File: src/rtl/watch_time_core.sv
// watch_time_core
// Watch / stopwatch / countdown datapath. An internal prescaler turns the
// system clock into a 100Hz tick that drives a msec -> sec -> min -> hour
// cascade, either counting up (clock/stopwatch) or down (countdown timer).
//
// Ports
//   clk         system clock
//   reset       asynchronous, active-high
//   run_toggle  1-cycle pulse, start/stop
//   clear       1-cycle pulse, zero all fields and stop
//   dir         0 = count up, 1 = count down
//   adj_inc     1-cycle pulses, [0]=sec [1]=min [2]=hour, +1 with wrap
//   adj_dec     1-cycle pulses, same mapping, -1 with wrap
//   msec/sec/min/hour   time fields
//   running     high while in RUN
//   expired     high while in EXPIRED
//   done        1-cycle pulse on entry to EXPIRED
//   sec_tick    1-cycle pulse after msec carries/borrows into sec
module watch_time_core #(
   parameter int COUNT_100HZ = 1_000_000,
   parameter int MSEC_MAX    = 100,
   parameter int SEC_MAX     = 60,
   parameter int MIN_MAX     = 60,
   parameter int HOUR_MAX    = 24
) (
   input  logic                         clk,
   input  logic                         reset,
   input  logic                         run_toggle,
   input  logic                         clear,
   input  logic                         dir,
   input  logic [2:0]                   adj_inc,
   input  logic [2:0]                   adj_dec,
   output logic [$clog2(MSEC_MAX)-1:0]  msec,
   output logic [$clog2(SEC_MAX)-1:0]   sec,
   output logic [$clog2(MIN_MAX)-1:0]   min,
   output logic [$clog2(HOUR_MAX)-1:0]  hour,
   output logic                         running,
   output logic                         expired,
   output logic                         done,
   output logic                         sec_tick
);

   localparam int PW = (COUNT_100HZ > 1) ? $clog2(COUNT_100HZ) : 1;
   localparam int MW = $clog2(MSEC_MAX);
   localparam int SW = $clog2(SEC_MAX);
   localparam int NW = $clog2(MIN_MAX);
   localparam int HW = $clog2(HOUR_MAX);

   localparam logic [PW-1:0] PRESC_LAST = PW'(COUNT_100HZ - 1);
   localparam logic [MW-1:0] MSEC_LAST  = MW'(MSEC_MAX - 1);
   localparam logic [SW-1:0] SEC_LAST   = SW'(SEC_MAX - 1);
   localparam logic [NW-1:0] MIN_LAST   = NW'(MIN_MAX - 1);
   localparam logic [HW-1:0] HOUR_LAST  = HW'(HOUR_MAX - 1);

   localparam logic [1:0] ST_STOP = 2'd0;
   localparam logic [1:0] ST_RUN  = 2'd1;
   localparam logic [1:0] ST_EXP  = 2'd2;

   logic [1:0]    r_state;
   logic [PW-1:0] r_presc;
   logic [MW-1:0] r_msec;
   logic [SW-1:0] r_sec;
   logic [NW-1:0] r_min;
   logic [HW-1:0] r_hour;
   logic          r_done;
   logic          r_secTick;

   logic          w_tick;
   logic          w_allZero;
   logic          w_holdZero;
   logic [2:0]    w_adjOn;
   logic [MW-1:0] w_msecUp, w_msecDn, w_msecNext;
   logic [SW-1:0] w_secUp,  w_secDn,  w_secNext;
   logic [NW-1:0] w_minUp,  w_minDn,  w_minNext;
   logic [HW-1:0] w_hourUp, w_hourDn, w_hourNext;
   logic          w_msecCarry, w_secCarry, w_minCarry;
   logic [PW-1:0] w_prescNext;
   logic [1:0]    w_stateNext;

   // Wrapped +1/-1 for every field; both adjust and the cascade pick from these.
   // Each compares against its own MAX-1 so non-power-of-two moduli wrap correctly.
   always_comb begin
      w_msecUp = (r_msec == MSEC_LAST) ? '0 : r_msec + MW'(1);
      w_msecDn = (r_msec == '0) ? MSEC_LAST : r_msec - MW'(1);
      w_secUp  = (r_sec == SEC_LAST) ? '0 : r_sec + SW'(1);
      w_secDn  = (r_sec == '0) ? SEC_LAST : r_sec - SW'(1);
      w_minUp  = (r_min == MIN_LAST) ? '0 : r_min + NW'(1);
      w_minDn  = (r_min == '0) ? MIN_LAST : r_min - NW'(1);
      w_hourUp = (r_hour == HOUR_LAST) ? '0 : r_hour + HW'(1);
      w_hourDn = (r_hour == '0) ? HOUR_LAST : r_hour - HW'(1);
   end

   // Tick qualification and adjust enables. A run_toggle on the tick edge wins
   // and suppresses the tick; adjust is locked out while expired, and pressing
   // inc and dec of the same field together cancels out.
   always_comb begin
      w_tick     = (r_state == ST_RUN) && !run_toggle && (r_presc == PRESC_LAST);
      w_allZero  = (r_msec == '0) && (r_sec == '0) && (r_min == '0) && (r_hour == '0);
      w_holdZero = w_tick && dir && w_allZero;
      w_adjOn    = (r_state != ST_EXP) ? (adj_inc ^ adj_dec) : 3'b000;
   end

   // Cascade. A field being adjusted takes only the adjust result, swallows the
   // incoming carry/borrow and so does not pass one on either. Counting down
   // from all-zero (reachable by adjusting) expires instead of wrapping.
   always_comb begin
      w_msecNext  = r_msec;
      w_secNext   = r_sec;
      w_minNext   = r_min;
      w_hourNext  = r_hour;
      w_msecCarry = 1'b0;
      w_secCarry  = 1'b0;
      w_minCarry  = 1'b0;

      if (w_tick && !w_holdZero) begin
         w_msecNext  = dir ? w_msecDn : w_msecUp;
         w_msecCarry = dir ? (r_msec == '0) : (r_msec == MSEC_LAST);
      end

      if (w_adjOn[0]) begin
         w_secNext = adj_inc[0] ? w_secUp : w_secDn;
      end else if (w_msecCarry) begin
         w_secNext  = dir ? w_secDn : w_secUp;
         w_secCarry = dir ? (r_sec == '0) : (r_sec == SEC_LAST);
      end

      if (w_adjOn[1]) begin
         w_minNext = adj_inc[1] ? w_minUp : w_minDn;
      end else if (w_secCarry) begin
         w_minNext  = dir ? w_minDn : w_minUp;
         w_minCarry = dir ? (r_min == '0) : (r_min == MIN_LAST);
      end

      if (w_adjOn[2]) begin
         w_hourNext = adj_inc[2] ? w_hourUp : w_hourDn;
      end else if (w_minCarry) begin
         w_hourNext = dir ? w_hourDn : w_hourUp;
      end
   end

   // Run control and prescaler. The prescaler only advances while running and
   // is held otherwise so a stop/start keeps the 10ms phase. Expiry is decided
   // on the post-tick field values.
   always_comb begin
      w_stateNext = r_state;
      w_prescNext = r_presc;

      if ((r_state == ST_RUN) && !run_toggle) begin
         w_prescNext = (r_presc == PRESC_LAST) ? '0 : r_presc + PW'(1);
      end

      case (r_state)
         ST_STOP: begin
            if (run_toggle && !(dir && w_allZero)) begin
               w_stateNext = ST_RUN;
            end
         end
         ST_RUN: begin
            if (run_toggle) begin
               w_stateNext = ST_STOP;
            end else if (w_tick && dir && (w_msecNext == '0) && (w_secNext == '0)
                         && (w_minNext == '0) && (w_hourNext == '0)) begin
               w_stateNext = ST_EXP;
            end
         end
         ST_EXP: begin
            if (run_toggle) begin
               w_stateNext = ST_STOP;
            end
         end
         default: w_stateNext = ST_STOP;
      endcase
   end

   // State registers. Clear outranks everything except reset and returns the
   // block to its reset picture, including the prescaler phase.
   always_ff @(posedge clk or posedge reset) begin
      if (reset) begin
         r_state   <= ST_STOP;
         r_presc   <= '0;
         r_msec    <= '0;
         r_sec     <= '0;
         r_min     <= '0;
         r_hour    <= '0;
         r_done    <= 1'b0;
         r_secTick <= 1'b0;
      end else if (clear) begin
         r_state   <= ST_STOP;
         r_presc   <= '0;
         r_msec    <= '0;
         r_sec     <= '0;
         r_min     <= '0;
         r_hour    <= '0;
         r_done    <= 1'b0;
         r_secTick <= 1'b0;
      end else begin
         r_state   <= w_stateNext;
         r_presc   <= w_prescNext;
         r_msec    <= w_msecNext;
         r_sec     <= w_secNext;
         r_min     <= w_minNext;
         r_hour    <= w_hourNext;
         r_done    <= (r_state == ST_RUN) && (w_stateNext == ST_EXP);
         r_secTick <= w_msecCarry;
      end
   end

   assign msec     = r_msec;
   assign sec      = r_sec;
   assign min      = r_min;
   assign hour     = r_hour;
   assign running  = (r_state == ST_RUN);
   assign expired  = (r_state == ST_EXP);
   assign done     = r_done;
   assign sec_tick = r_secTick;

endmodule

File: config.mk
export PLATFORM = asap7
export DESIGN_NAME = watch_time_core
export DESIGN_NICKNAME = d
export VERILOG_FILES = /design/src/rtl/watch_time_core.sv
export SDC_FILE = /design/constraint.sdc
export NUM_CORES = 1
export LEC_CHECK = 0
export BUFFER_PORTS_ARGS = -buffer_cell BUFx2_ASAP7_75t_R
export CORE_UTILIZATION = 38
export CORNER = BC
export DETAILED_ROUTE_END_ITERATION = 16
export SLEW_MARGIN = 20
export SYNTH_ARGS = -nofsm -noshare
export SYNTH_HDL_FRONTEND = slang
export SYNTH_SLANG_ARGS = --single-unit
File: constraint.sdc
# times in ps, capacitances in fF
create_clock -name clk -period 310 [get_ports clk]
set_clock_uncertainty 10 [all_clocks]
set_input_delay 15.5 -clock clk [delete_from_list [all_inputs] [get_ports clk]]
set_output_delay 15.5 -clock clk [all_outputs]
set_load 5 [all_outputs]
Word level (Yosys, flattened, before mapping) --
Index checks and enable logic that the tools add are counted. W data, S select, Z words.
Operators by class: $add $sub $neg 9, equality and inequality tests 9, muxes and demuxes 46, bitwise logic cells 1, reductions and logical operators 28
Operators by type and width (number):
- $mux W6 | 14
- $mux W20 | 3
- $mux W5 | 7
- $mux W7 | 5
- $logic_not A6 Y1 | 4
- $add A20 B1 Y20 const B | 1
- $eq A20 B20 Y1 const B | 1
- $logic_and A1 B1 Y1 | 15
- $logic_not A7 Y1 | 2
- $add A6 B1 Y6 const B | 2
- $eq A6 B6 Y1 const B | 2
- $sub A6 B1 Y6 const B | 2
- $logic_not A5 Y1 | 2
- $mux W1 | 10
- $mux W2 | 5
- $add A7 B1 Y7 const B | 1
- $eq A7 B7 Y1 const B | 1
- $sub A7 B1 Y7 const B | 1
- $pmux W2 S3 | 1
- $add A5 B1 Y5 const B | 1
- $eq A5 B5 Y1 const B | 1
- $sub A5 B1 Y5 const B | 1
- $eq A2 B2 Y1 const B | 2
- $logic_not A1 Y1 | 3
- 6 further kinds | 6
Storage, ports and cells: bits in registers 48, input port bits 11, output and inout bits 28, logic and storage cells 101

Depth between registers and ports, before layout --
Gate-level depths: netlist of the first run.
word-level depth 22, depth in mapped cells 12, mapped depth without buffers 9

Worst setup path after synthesis of the first run --
No wires, ideal clock.
path type register to register, start point reg r_sec[3], in the netlist sec[3], end point reg r_done, in the netlist done, library setup time 14.8 ps, data arrival time 307.4 ps, required time 285.2 ps, setup slack -22.2 ps, cell stages (with the launch flop) 11, buffers on the path 1, period minus slack after synthesis 332.2 ps, path through DFFASRHQNx1 -> BUFx6f -> OR3x2 -> OR5x2 -> AO211x2 -> OR5x1 -> AND2x2 -> XNOR2x2 -> AND4x1 -> AND5x1 -> AND3x2
On the way: longest elaborated chain between the ends 22, elaborated cells on any way between the ends 45, classes of those cells 2 x add/sub; 2 x eq/ne; 22 x mux; 19 x reduce/logical
RTL lines:
- start, declared | RTL line 62 | logic [SW-1:0] r_sec;
- start signal, assigned | RTL line 200 | r_sec <= w_secNext;
- $logic_not A6 Y1 | RTL line 86, 98, 124
- $logic_and A1 B1 Y1 (3 in a row) | RTL line 98 | w_allZero = (r_msec == '0) && (r_sec == '0) && (r_min == '0) && (r_hour == '0);
- $logic_and A1 B1 Y1 | RTL line 99 | w_holdZero = w_tick && dir && w_allZero;
- $logic_not A1 Y1 | RTL line 115 | if (w_tick && !w_holdZero) begin
- $logic_and A1 B1 Y1 | RTL line 115
- $mux W1 | RTL line 115
- $mux W1 | RTL line 122 | end else if (w_msecCarry) begin
- $mux W1 | RTL line 120 | if (w_adjOn[0]) begin
- [... 4 more ...]
- $logic_not A5 Y1 | RTL line 162 | && (w_minNext == '0) && (w_hourNext == '0)) begin
- $logic_and A1 B1 Y1 | RTL line 162
- $mux W2 | RTL line 161 | end else if (w_tick && dir && (w_msecNext == '0) && (w_secNext == '0)
- $mux W2 | RTL line 159 | if (run_toggle) begin
- $pmux W2 S3 * | RTL line 152 | case (r_state)
- $eq A2 B2 Y1 * | RTL line 203 | r_done <= (r_state == ST_RUN) && (w_stateNext == ST_EXP);
- $logic_and A1 B1 Y1 * | RTL line 203
- $mux W1 * | RTL line 187 | end else if (clear) begin
- end signal, assigned | RTL line 203
- end, declared | RTL line 65 | logic r_done;
Mark *: on every way between the ends. The rest lies on a longest branch, timed or not. A chain may end at the register's enable or synchronous reset.

Worst setup path in the final report of the first run --
start point reg r_sec[3], in the netlist sec[3], end point reg r_state[0]
On the way: longest elaborated chain between the ends 20, elaborated cells on any way between the ends 43, classes of those cells 2 x add/sub; 1 x eq/ne; 22 x mux; 18 x reduce/logical
RTL lines:
- $logic_not A6 Y1 | RTL line 86, 98, 124
- $logic_and A1 B1 Y1 (3 in a row) | RTL line 98
- $logic_and A1 B1 Y1 | RTL line 99
- $logic_not A1 Y1 | RTL line 115
- $logic_and A1 B1 Y1 | RTL line 115
- $mux W1 | RTL line 115
- $mux W1 | RTL line 122
- $mux W1 | RTL line 120
- [... 2 more ...]
- $mux W5 | RTL line 136 | end else if (w_minCarry) begin
- $mux W5 | RTL line 134 | if (w_adjOn[2]) begin
- $logic_not A5 Y1 | RTL line 162
- $logic_and A1 B1 Y1 | RTL line 162
- $mux W2 | RTL line 161
- $mux W2 | RTL line 159
- $pmux W2 S3 * | RTL line 152
- $mux W2 * | RTL line 187
- end signal, assigned | RTL line 197 | r_state <= w_stateNext;
- end, declared | RTL line 59 | logic [1:0] r_state;
Marks and branches as above.

==> reports/qor.csv, run 1 <==
metric;value;unit
failing checks;setup timing;
FF+latch area;18.20;sq um
Final Setup Violations;4;
Required @ worst endpoint;334;ps
Worst Setup Slack, final;-10.64;ps
initial DRC count;120;
Synth top area share;0.2654;
Cells after Synth;537;
initial core utilization;0.3870;
critical path type;reg -> reg;
Pleak;59.83;nW
P_int;453.4;uW
Post-synth ARST share;1.000;
final core occ;0.4961;
CORE AREA;177.2;sq um
fin crit share;1.034;
R2R Path Start;sec[3];
Inserted Diodes;0;
DP Wirelength;1384;microns
Max H-tree Level;2;
Sink Count;48;
# placed instances;818;
Via Count;6095;
min-delay worst type;in -> async;
synth warn;1;
measured slew at the worst slew-check pin;120.1;ps
Seq pwr share;0.213;
Residual DRC;0;
worst skew pair latency;46;ps
DRT antenna net count;0;
Mean Syn Cell Area;0.1277;sq um
crit path from;sec[3];
Max Fclk;3.119;GHz
reg2reg setup slack;-11;ps
footprint of the multi-input gates;44.61;sq um
Power, Total;770.9;uW
gp weighted congestion;0.5893;
Die Area;238.2;sq um
largest net degree at the start of global routing;49;
CTS Root Cell;BUFx4;
Area Growth Syn to Fin;28.17;%
num rows;49;
Max VDD drop;2.901;mV
WL/cell;2.086;microns
GRT Total Usage;0.08996;
TritonCTS clock tree;done;
total clock buffers created by CTS;5;
Clock power frac;0.185;
share of cells above drive strength 1;0.4906;
die width;15.43;microns
Setup crit end kind;flip-flop;
Max Cap Violations;0;
Max-slew headroom;0.6246;
RSZ-0062 raised after global routing;true;
Final nets;758;
first-pass GRT wire length;2813;microns
fill count;925;
Net Switching;317.5;uW
CTS clk-pin slew, worst paths;22;ps
Unique masters post-synth;50;
vias per inst;7.204;
total global routing overflow;0;
dominant cell type by area after synthesis;DFFASRHQNx1;
vias in the first global route;5825;
ys flop type;DFFASRHQNx1;
Worst R2R End;r_state[0];
Yosys reg bits;48;
DR pass1 iterations;4;
top cells by area, synth;DFFASRHQNx1 (27%), XNOR2x2 (5.6%), AND3x1 (5.2%), AND2x2 (4.8%), NOR2x1 (4.2%);
Power Density;8771;nW/um^2
worst r2r path cells;12;
routed wire length;1765;microns
Sw Ratio;0.4118;
worst-path maximum fanout;6;
sequential element share of the synthesized area;0.2654;
number of port buffers;38;
combinational share of power;0.601;
type of origin of the critical path;flip-flop;
min cycle time layout;320.6;ps
Post-Layout Cell Count;846;
Post-Syn Area;68.57;sq um
status;finished with violations;
Die Ht;15.43;microns
Worst Setup EP;r_state[0];
Final Max Slew Viols;0;
I/O Pins;39;
final hold violations;0;
crit path DAT;344;ps
CTS max path bufs;2;
[cells in the mapped netlist, types with 15 or more instances]
master,count
AND2x2,38
AO21x1,31
OAI21x1,15
XNOR2x2,24
NAND2x1,28
DFFASRHQNx1,48
OR3x1,18
AND5x1,15
AND4x1,18
BUFx2,20
NOR2x1,33
OA21x2,21
INVx1,36
AND3x1,41
[critical path, stage by stage, from the launching register on]
cell and delay [ps]:
DFFASRHQNx1 49, BUFx3 18, INVx2 6, OR5x1 44, OR4x1 35, AND3x4 25, BUFx4f 15, AO21x1 18
OA211x2 27, BUFx3 16, AND5x1 15, AND5x1 18, OAI21x1 9
[sequential cells by signal, summed over array words and instances (netlist names)]
name,flops
min,6
sec_tick,1
done,1
hour,5
msec,7
r_presc,20
r_state,2
sec,6
[worst min-delay path by stage]
stage	end	start	slack (ps)	cells after the start
after global routing	r_state[1]	clear	5	5
after global placement	r_state[1]	run_toggle	33	3
final	r_presc[17]	reset	4	4
after floorplan	r_state[1]	run_toggle	14	2
after detailed placement	r_state[1]	run_toggle	33	3
after CTS	min[0]	reset	4	4
[kinds of logic (layout without fill, tap and decap cells)]
| kind of cell | after synthesis | after routing | share of synthesized area |
|---|---|---|---|
| AO/OA/AOI/OAI | 117 | 117 | 0.2043 |
| XOR/XNOR | 31 | 31 | 0.07251 |
| buffers and inverters | 85 | 249 | 0.09079 |
| flip-flops | 48 | 48 | 0.2654 |
| other | 1 | 48 | 0.0006379 |
| AND/OR/NAND/NOR | 255 | 255 | 0.3664 |
[per-stage QoR]
stage / setup TNS [ps] / instance area, sq um / setup WS [ps] / hold slack (ps)
2_1_floorplan: -30.80 / 70.63 / -17.42 / 14.42
3_3_place_gp: -30.20 / 84.81 / -13.97 / 32.51
3_5_place_dp: -34.76 / 84.81 / -14.71 / 32.59
4_1_cts: -15.93 / 87.63 / -7.150 / 3.851
5_1_grt: -44.24 / 87.89 / -15.18 / 5.127
6_report: -29.11 / 87.89 / -10.64 / 4.482
[power by group through the flow]
| stage | clock network (mW) | logic (mW) | registers (mW) |
|---|---|---|---|
| after floorplan | 0 | 0.336 | 0.166 |
| after global placement | 0 | 0.445 | 0.169 |
| after detailed placement | 0 | 0.446 | 0.170 |
| after CTS | 0.145 | 0.459 | 0.164 |
| after global routing | 0.152 | 0.479 | 0.165 |
| final | 0.143 | 0.463 | 0.165 |
[final cells by class]
type / count / share of cell area
multi-input combinational: 403 / 0.5076
tap: 98 / 0.03251
sequential: 48 / 0.2070
clock buffer: 6 / 0.007797
inverter: 42 / 0.02256
timing repair buffer: 199 / 0.1966
tie: 48 / 0.02389
clock inverter: 2 / 0.001991
[cells in the final DEF, fill, tap and decap left out, types with 5 or more instances in the layout]
cell | Yosys | layout
OR3x2 | 5 | 5
AND2x2 | 38 | 38
OA21x2 | 21 | 21
XOR2x2 | 7 | 7
INVx1 | 36 | 36
DFFASRHQNx1 | 48 | 48
BUFx2 | 20 | 43
AND5x1 | 15 | 13
OR4x1 | 10 | 10
OAI21x1 | 15 | 15
TIEHIx1 | 1 | 48
NOR2x1 | 33 | 33
NAND2x1 | 28 | 27
AND5x2 | 3 | 5
OA211x2 | 12 | 12
AO21x1 | 31 | 31
AND4x1 | 18 | 18
BUFx4 | 1 | 5
AOI21x1 | 8 | 8
OR5x1 | 13 | 13
BUFx3 | 7 | 147
NAND3x1 | 5 | 5
OR3x1 | 18 | 18
OR2x2 | 13 | 13
AND3x1 | 41 | 41
AND4x2 | 5 | 5
BUFx6f | 11 | 8
XNOR2x2 | 24 | 24
AOI22x1 | 5 | 5
[routing by layer]
| metal | vias up | part of all wire | global-route usage | routed length (microns) |
|---|---|---|---|---|
| M7 | - | 0 | 0 | 0 |
| M6 | 0 | 0 | 0 | 0 |
| M1 | 2304 | - | - | - |
| M2 | 3387 | 0.36 | 0.1963 | 640 |
| M5 | 0 | 0.028 | 0.02220 | 49 |
| M3 | 358 | 0.52 | 0.1940 | 918 |
| M4 | 46 | 0.088 | 0.02136 | 156 |
[timing repair]
| item | 4_1_cts | 5_1_grt |
|---|---|---|
| setup buffers | 13 | 2 |
| gates resized for setup | 3 | 2 |
| hold endpoints to repair | 51 | 0 |
| pin swaps | 6 | 1 |
| endpoints found under the setup margin | 3 | 4 |
| hold buffers | 5 | 0 |
(Power assumes the default switching activity.)
==> inputs of run 2 (changes only) <==
--- a/config.mk
+++ b/config.mk
@@ -6,9 +6,12 @@
 export NUM_CORES = 1
 export LEC_CHECK = 0
 export BUFFER_PORTS_ARGS = -buffer_cell BUFx2_ASAP7_75t_R
+export CELL_PAD_IN_SITES_DETAIL_PLACEMENT = 1
+export CELL_PAD_IN_SITES_GLOBAL_PLACEMENT = 1
 export CORE_UTILIZATION = 38
 export CORNER = BC
 export DETAILED_ROUTE_END_ITERATION = 16
+export PLACE_DENSITY_LB_ADDON = 0.1
 export SLEW_MARGIN = 20
 export SYNTH_ARGS = -nofsm -noshare
 export SYNTH_HDL_FRONTEND = slang
==> reports/qor.csv, run 2 (synthesis gave the netlist of run 1 again) <==
metric;value;unit;change
M3 global-route usage;0.1921;;-0.001880
most frequent cells in the layout;BUFx3 (149), DFFASRHQNx1 (48), TIEHIx1 (48), BUFx2 (42), AND3x1 (40);;
Min Hold Slack;3.431;ps;-1.051 ps
Required @ worst endpoint;333;ps;about the same
Max Cap Violations;0;;unchanged
Most Crowded Layer GR;M2;;
fill count;1299;;+40%
measured slew at the worst slew-check pin;131.9;ps;+11.73 ps
worst skew pair latency;46;ps;about the same
share of cells above drive strength 1;0.4933;;+0.002674
final core occ;0.4970;;+0.0009050
Post-Layout Cell Count;846;;unchanged
routing usage on M2;0.2338;;+0.03757
CORE AREA;177.2;sq um;unchanged
initial DRC count;109;;-9.2%
Die Area;238.2;sq um;unchanged
die width;15.43;microns;unchanged
# placed instances;818;;unchanged
routed wire length;1901;microns;+7.7%
total global routing overflow;0;;unchanged
grt M4 use;0.01744;;-0.003913
fin crit share;1.036;;+0.001292
Area Growth Syn to Fin;28.41;%;
CTS max path bufs;2;;unchanged
Via Count;6105;;+0.16%
CTS clk-pin slew, worst paths;23;ps;about the same
vias per inst;7.216;;+0.16%
Top reg by flops;r_presc;;
total clock buffers created by CTS;5;;unchanged
DRT antenna net count;0;;unchanged
largest net degree at the start of global routing;49;;unchanged
critical path type;reg -> reg;;
Final nets;758;;unchanged
Worst Setup Slack, final;-11.04;ps;-0.4004 ps
Sink Count;48;;unchanged
Final Setup Violations;3;;-1
RSZ-0062 raised after global routing;true;;
final hold violations;0;;unchanged
initial core utilization;0.3870;;unchanged
status;finished with violations;;
crit path DAT;344;ps;about the same
I/O Pins;39;;unchanged
Power, Total;775.5;uW;+0.60%
num rows;49;;unchanged
type of origin of the critical path;flip-flop;;
Setup crit end kind;flip-flop;;
Die Ht;15.43;microns;unchanged
first-pass GRT wire length;2958;microns;+5.2%
Max-slew headroom;0.5880;;-0.03665
TritonCTS clock tree;done;;
Max H-tree Level;2;;unchanged
commonest non-fill, non-tap cell in the layout;BUFx3;;
Max Fclk;3.115;GHz;-0.12%
max reg flops;20;;unchanged
DR pass1 iterations;3;;-1
worst-path maximum fanout;5;;-1
min-delay worst type;in -> reg;;
WL/cell;2.247;microns;+7.7%
Residual DRC;0;;unchanged
Pleak;59.76;nW;-0.12%
Power Density;8808;nW/um^2;+0.41%
number of port buffers;38;;unchanged
DP Wirelength;1512;microns;+9.2%
vias in the first global route;5670;;-2.7%
Final Max Slew Viols;0;;unchanged
Max VDD drop;2.375;mV;-18%
failing checks;setup timing;;
CTS Root Cell;BUFx4;;
pre-CTS setup slack;-11.76;ps;+2.945 ps
gp weighted congestion;0.6111;;+3.7%
min cycle time layout;321.0;ps;+0.4004 ps
Inserted Diodes;0;;unchanged
GRT Total Usage;0.09468;;+0.004726
run 2: critical path, cell delays in order, from the launching register on:
cell         delay [ps]
DFFASRHQNx1          52
BUFx3                18
NAND3x1               9
OR5x1                37
BUFx3                18
AOI211x1             15
AND5x2               37
AND5x2               30
OR4x2                14
AND2x2               16
AND5x2               30
AND3x2               20
run 2: cell type report:
type                            instances  area [sq um]  share of cell area
Clock buffer                            5        0.5103            0.005796
Timing Repair Buffer                  199         17.23              0.1957
Sequential cell                        48         18.20              0.2067
Multi-Input combinational cell        403         44.91              0.5100
Tie cell                               48         2.100             0.02385
Tap cell                               98         2.858             0.03246
Clock inverter                          3        0.2624            0.002981
Inverter                               42         1.983             0.02252
run 2: final timing paths:
check	slack (ps)	to	startpoint	depth (start not counted)
setup / recovery	-11	done	sec[2]	11
hold / removal	3	r_presc[5]	clear	2
setup reg to reg	-11	done	sec[2]	11
hold reg to reg	35	r_presc[5]	r_presc[5]	1
max in group asynchronous	241	sec[3]	reset	5
min in group asynchronous	8	r_presc[17]	reset	5
run 2: per-stage QoR:
| stage | cell area, sq um | TNS (ps) |
|---|---|---|
| global route | 88.05 | -35.23 |
| floorplan | 70.63 | -30.80 |
| global placement | 84.58 | -21.23 |
| finish | 88.05 | -25.50 |
| CTS | 87.16 | -17.21 |
| detailed placement | 84.58 | -31.17 |
run 2: per-layer routing:
metal / up-vias / wire (microns)
M1: 2304 / -
M2: 3467 / 809
M3: 299 / 941
M4: 33 / 121
M5: 2 / 27
M6: 0 / 0
M7: - / 0
run 2: repair_timing:
item,4_1_cts,5_1_grt
endpoints found under the setup margin,3,3
hold buffers,3,1
setup buffers,10,6
hold endpoints to repair,46,2
resized for setup,8,3
pin swaps,12,14
run 2: where the power goes:
part / internal [mW] / total [mW] / leakage, nW / switching, mW
sequential: 0.153 / 0.164 / 4.89 / 0.0107
clock: 0.0458 / 0.135 / 0.576 / 0.0896
combinational: 0.249 / 0.476 / 54.3 / 0.227
total: 0.448 / 0.776 / 59.8 / 0.327
==> inputs of run 3 (changes only) <==
--- a/config.mk
+++ b/config.mk
@@ -5,7 +5,7 @@
 export SDC_FILE = /design/constraint.sdc
 export NUM_CORES = 1
 export LEC_CHECK = 0
-export BUFFER_PORTS_ARGS = -buffer_cell BUFx2_ASAP7_75t_R
+export BUFFER_PORTS_ARGS = -buffer_cell BUFx3_ASAP7_75t_R
 export CELL_PAD_IN_SITES_DETAIL_PLACEMENT = 1
 export CELL_PAD_IN_SITES_GLOBAL_PLACEMENT = 1
 export CORE_UTILIZATION = 38
==> reports/qor.csv, run 3 (synthesis gave the netlist of run 1 again) <==
metric;value;unit;change
GRT Total Usage;0.09873;;+0.004043
Max VDD drop;2.529;mV;+6.5%
DP Wirelength;1534;microns;+1.4%
routed wire length;1941;microns;+2.1%
initial core utilization;0.3870;;unchanged
Post-Layout Cell Count;857;;+1.3%
Net Switching;330.3;uW;+0.95%
final core occ;0.5066;;+0.009628
CTS max path bufs;2;;unchanged
Die Ht;15.43;microns;unchanged
fill count;1299;;unchanged
combinational share of power;0.617;;+0.003
Final Max Slew Viols;0;;unchanged
Area Growth Syn to Fin;30.89;%;
total clock buffers created by CTS;5;;unchanged
Min Hold Slack;-3.529;ps;-6.960 ps
min cycle time layout;320.2;ps;-0.8042 ps
Max Fclk;3.123;GHz;+0.25%
P_int;453.6;uW;+1.2%
Worst Setup EP;r_state[0];;
Worst R2R End;r_state[0];;
CORE AREA;177.2;sq um;unchanged
Top reg by flops;r_presc;;
CTS Root Cell;BUFx4;;
die width;15.43;microns;unchanged
RSZ-0062 raised after global routing;true;;
Max H-tree Level;2;;unchanged
commonest non-fill, non-tap cell in the layout;BUFx3;;
final hold violations;7;;+7
fin crit share;1.033;;-0.002594
first-pass GRT wire length;3068;microns;+3.7%
vias in the first global route;5885;;+3.8%
Via Count;6156;;+0.84%
vias per inst;7.183;;-0.46%
crit path DAT;353;ps;+9 ps
Inserted Diodes;0;;unchanged
TritonCTS clock tree;done;;
Clock power frac;0.176;;about the same
Worst Setup Slack, final;-10.23;ps;+0.8042 ps
most frequent cells in the layout;BUFx3 (198), DFFASRHQNx1 (48), TIEHIx1 (48), AND3x1 (39), AND2x2 (38);;
Seq pwr share;0.207;;-0.004
pre-CTS setup slack;-17.17;ps;-5.411 ps
Die Area;238.2;sq um;unchanged
initial DRC count;166;;+52%
Power, Total;783.9;uW;+1.1%
Max-slew headroom;0.5993;;+0.01131
worst-path maximum fanout;3;;-2
Residual DRC;0;;unchanged
failing checks;hold timing, setup timing;;
WL/cell;2.265;microns;+0.79%
gp weighted congestion;0.5934;;-2.9%
M4 wire len;117;microns;-3.3%
worst skew pair latency;48;ps;+2 ps
measured slew at the worst slew-check pin;128.2;ps;-3.621 ps
max reg flops;20;;unchanged
Sink Count;48;;unchanged
Required @ worst endpoint;343;ps;+10 ps
share of cells above drive strength 1;0.5033;;+0.009978
DR pass1 iterations;4;;+1
type of origin of the critical path;flip-flop;;
M2 wire length;800;microns;-1.1%
Final nets;769;;+1.5%
DRT antenna net count;0;;unchanged
largest net degree at the start of global routing;49;;unchanged
total global routing overflow;0;;unchanged
Final Setup Violations;3;;unchanged
Sw Ratio;0.4213;;-0.0005537
I/O Pins;39;;unchanged
crit path from;r_presc[10];;
reg2reg setup slack;-10;ps;about the same
critical path type;reg -> reg;;
CTS clk-pin slew, worst paths;28;ps;+4 ps
num rows;49;;unchanged
min-delay worst type;in -> async;;
Max Cap Violations;0;;unchanged
status;finished with violations;;
Pleak;62.83;nW;+5.1%
Setup crit end kind;flip-flop;;
Power Density;8734;nW/um^2;-0.84%
number of port buffers;38;;unchanged
worst r2r path cells;11;;unchanged
R2R Path Start;r_presc[10];;
# placed instances;824;;+0.73%
M3 WL;997;microns;+6.0%
-- run 3: worst min-delay path by stage --
stage          startpoint     endpoint  slack [ps]  depth (start not counted)
2_1_floorplan  run_toggle   r_state[1]          14                          2
3_3_place_gp   run_toggle   r_state[1]          30                          3
3_5_place_dp   run_toggle   r_state[1]          30                          3
4_1_cts             clear      msec[6]           3                          3
5_1_grt             reset  r_presc[12]         0.1                          4
6_report            reset  r_presc[12]          -4                          4
-- run 3: repair_timing --
item / CTS / global route
hold endpoints to repair: 73 / 0
pin swaps: 27 / 1
setup buffers: 18 / 3
hold buffers: 4 / 0
endpoints found under the setup margin: 3 / 3
gates resized for setup: 12 / 0
-- run 3: layout make-up --
type	count	area [sq um]	share of cell area
clock buffers	5	0.5103	0.005686
repair buffers	210	18.78	0.2092
well taps	98	2.858	0.03184
multi-input cells	403	45.02	0.5016
tie cells	48	2.100	0.02339
inverters	42	2.012	0.02242
clock inverters	3	0.2770	0.003086
flip-flops and latches	48	18.20	0.2027
-- run 3: layer usage --
layer | GRT usage | share of wire
M2 | 0.2341 | 0.41
M3 | 0.2112 | 0.51
M4 | 0.01549 | 0.060
M5 | 0.01355 | 0.013
M6 | 0 | 0
M7 | 0 | 0
-- run 3: worst max-delay path, cell delays in order, from the launching register on --
cell         delay [ps]
DFFASRHQNx1          47
BUFx3                16
AND4x1               21
AND5x1               30
NAND2x1              15
OR5x1                35
XNOR2x2              23
BUFx3                14
AND5x1               29
AND5x1               31
AND5x1               33
OAI21x1               8
-- run 3: power groups by stage --
stage	clock [mW]	combinational, mW	sequential [mW]
final	0.138	0.483	0.162
after global routing	0.146	0.500	0.163
after CTS	0.140	0.480	0.163
after detailed placement	0	0.463	0.167
after global placement	0	0.460	0.167
after floorplan	0	0.336	0.166
-- run 3: per-stage QoR --
step	hold WS [ps]	setup TNS [ps]	cell area, sq um
after floorplan	14.42	-30.80	70.63
after global placement	29.54	-41.16	85.66
after detailed placement	30.48	-45.14	85.66
after CTS	2.926	-22.09	89.49
after global routing	0.1417	-44.60	89.75
final	-3.529	-29.90	89.75
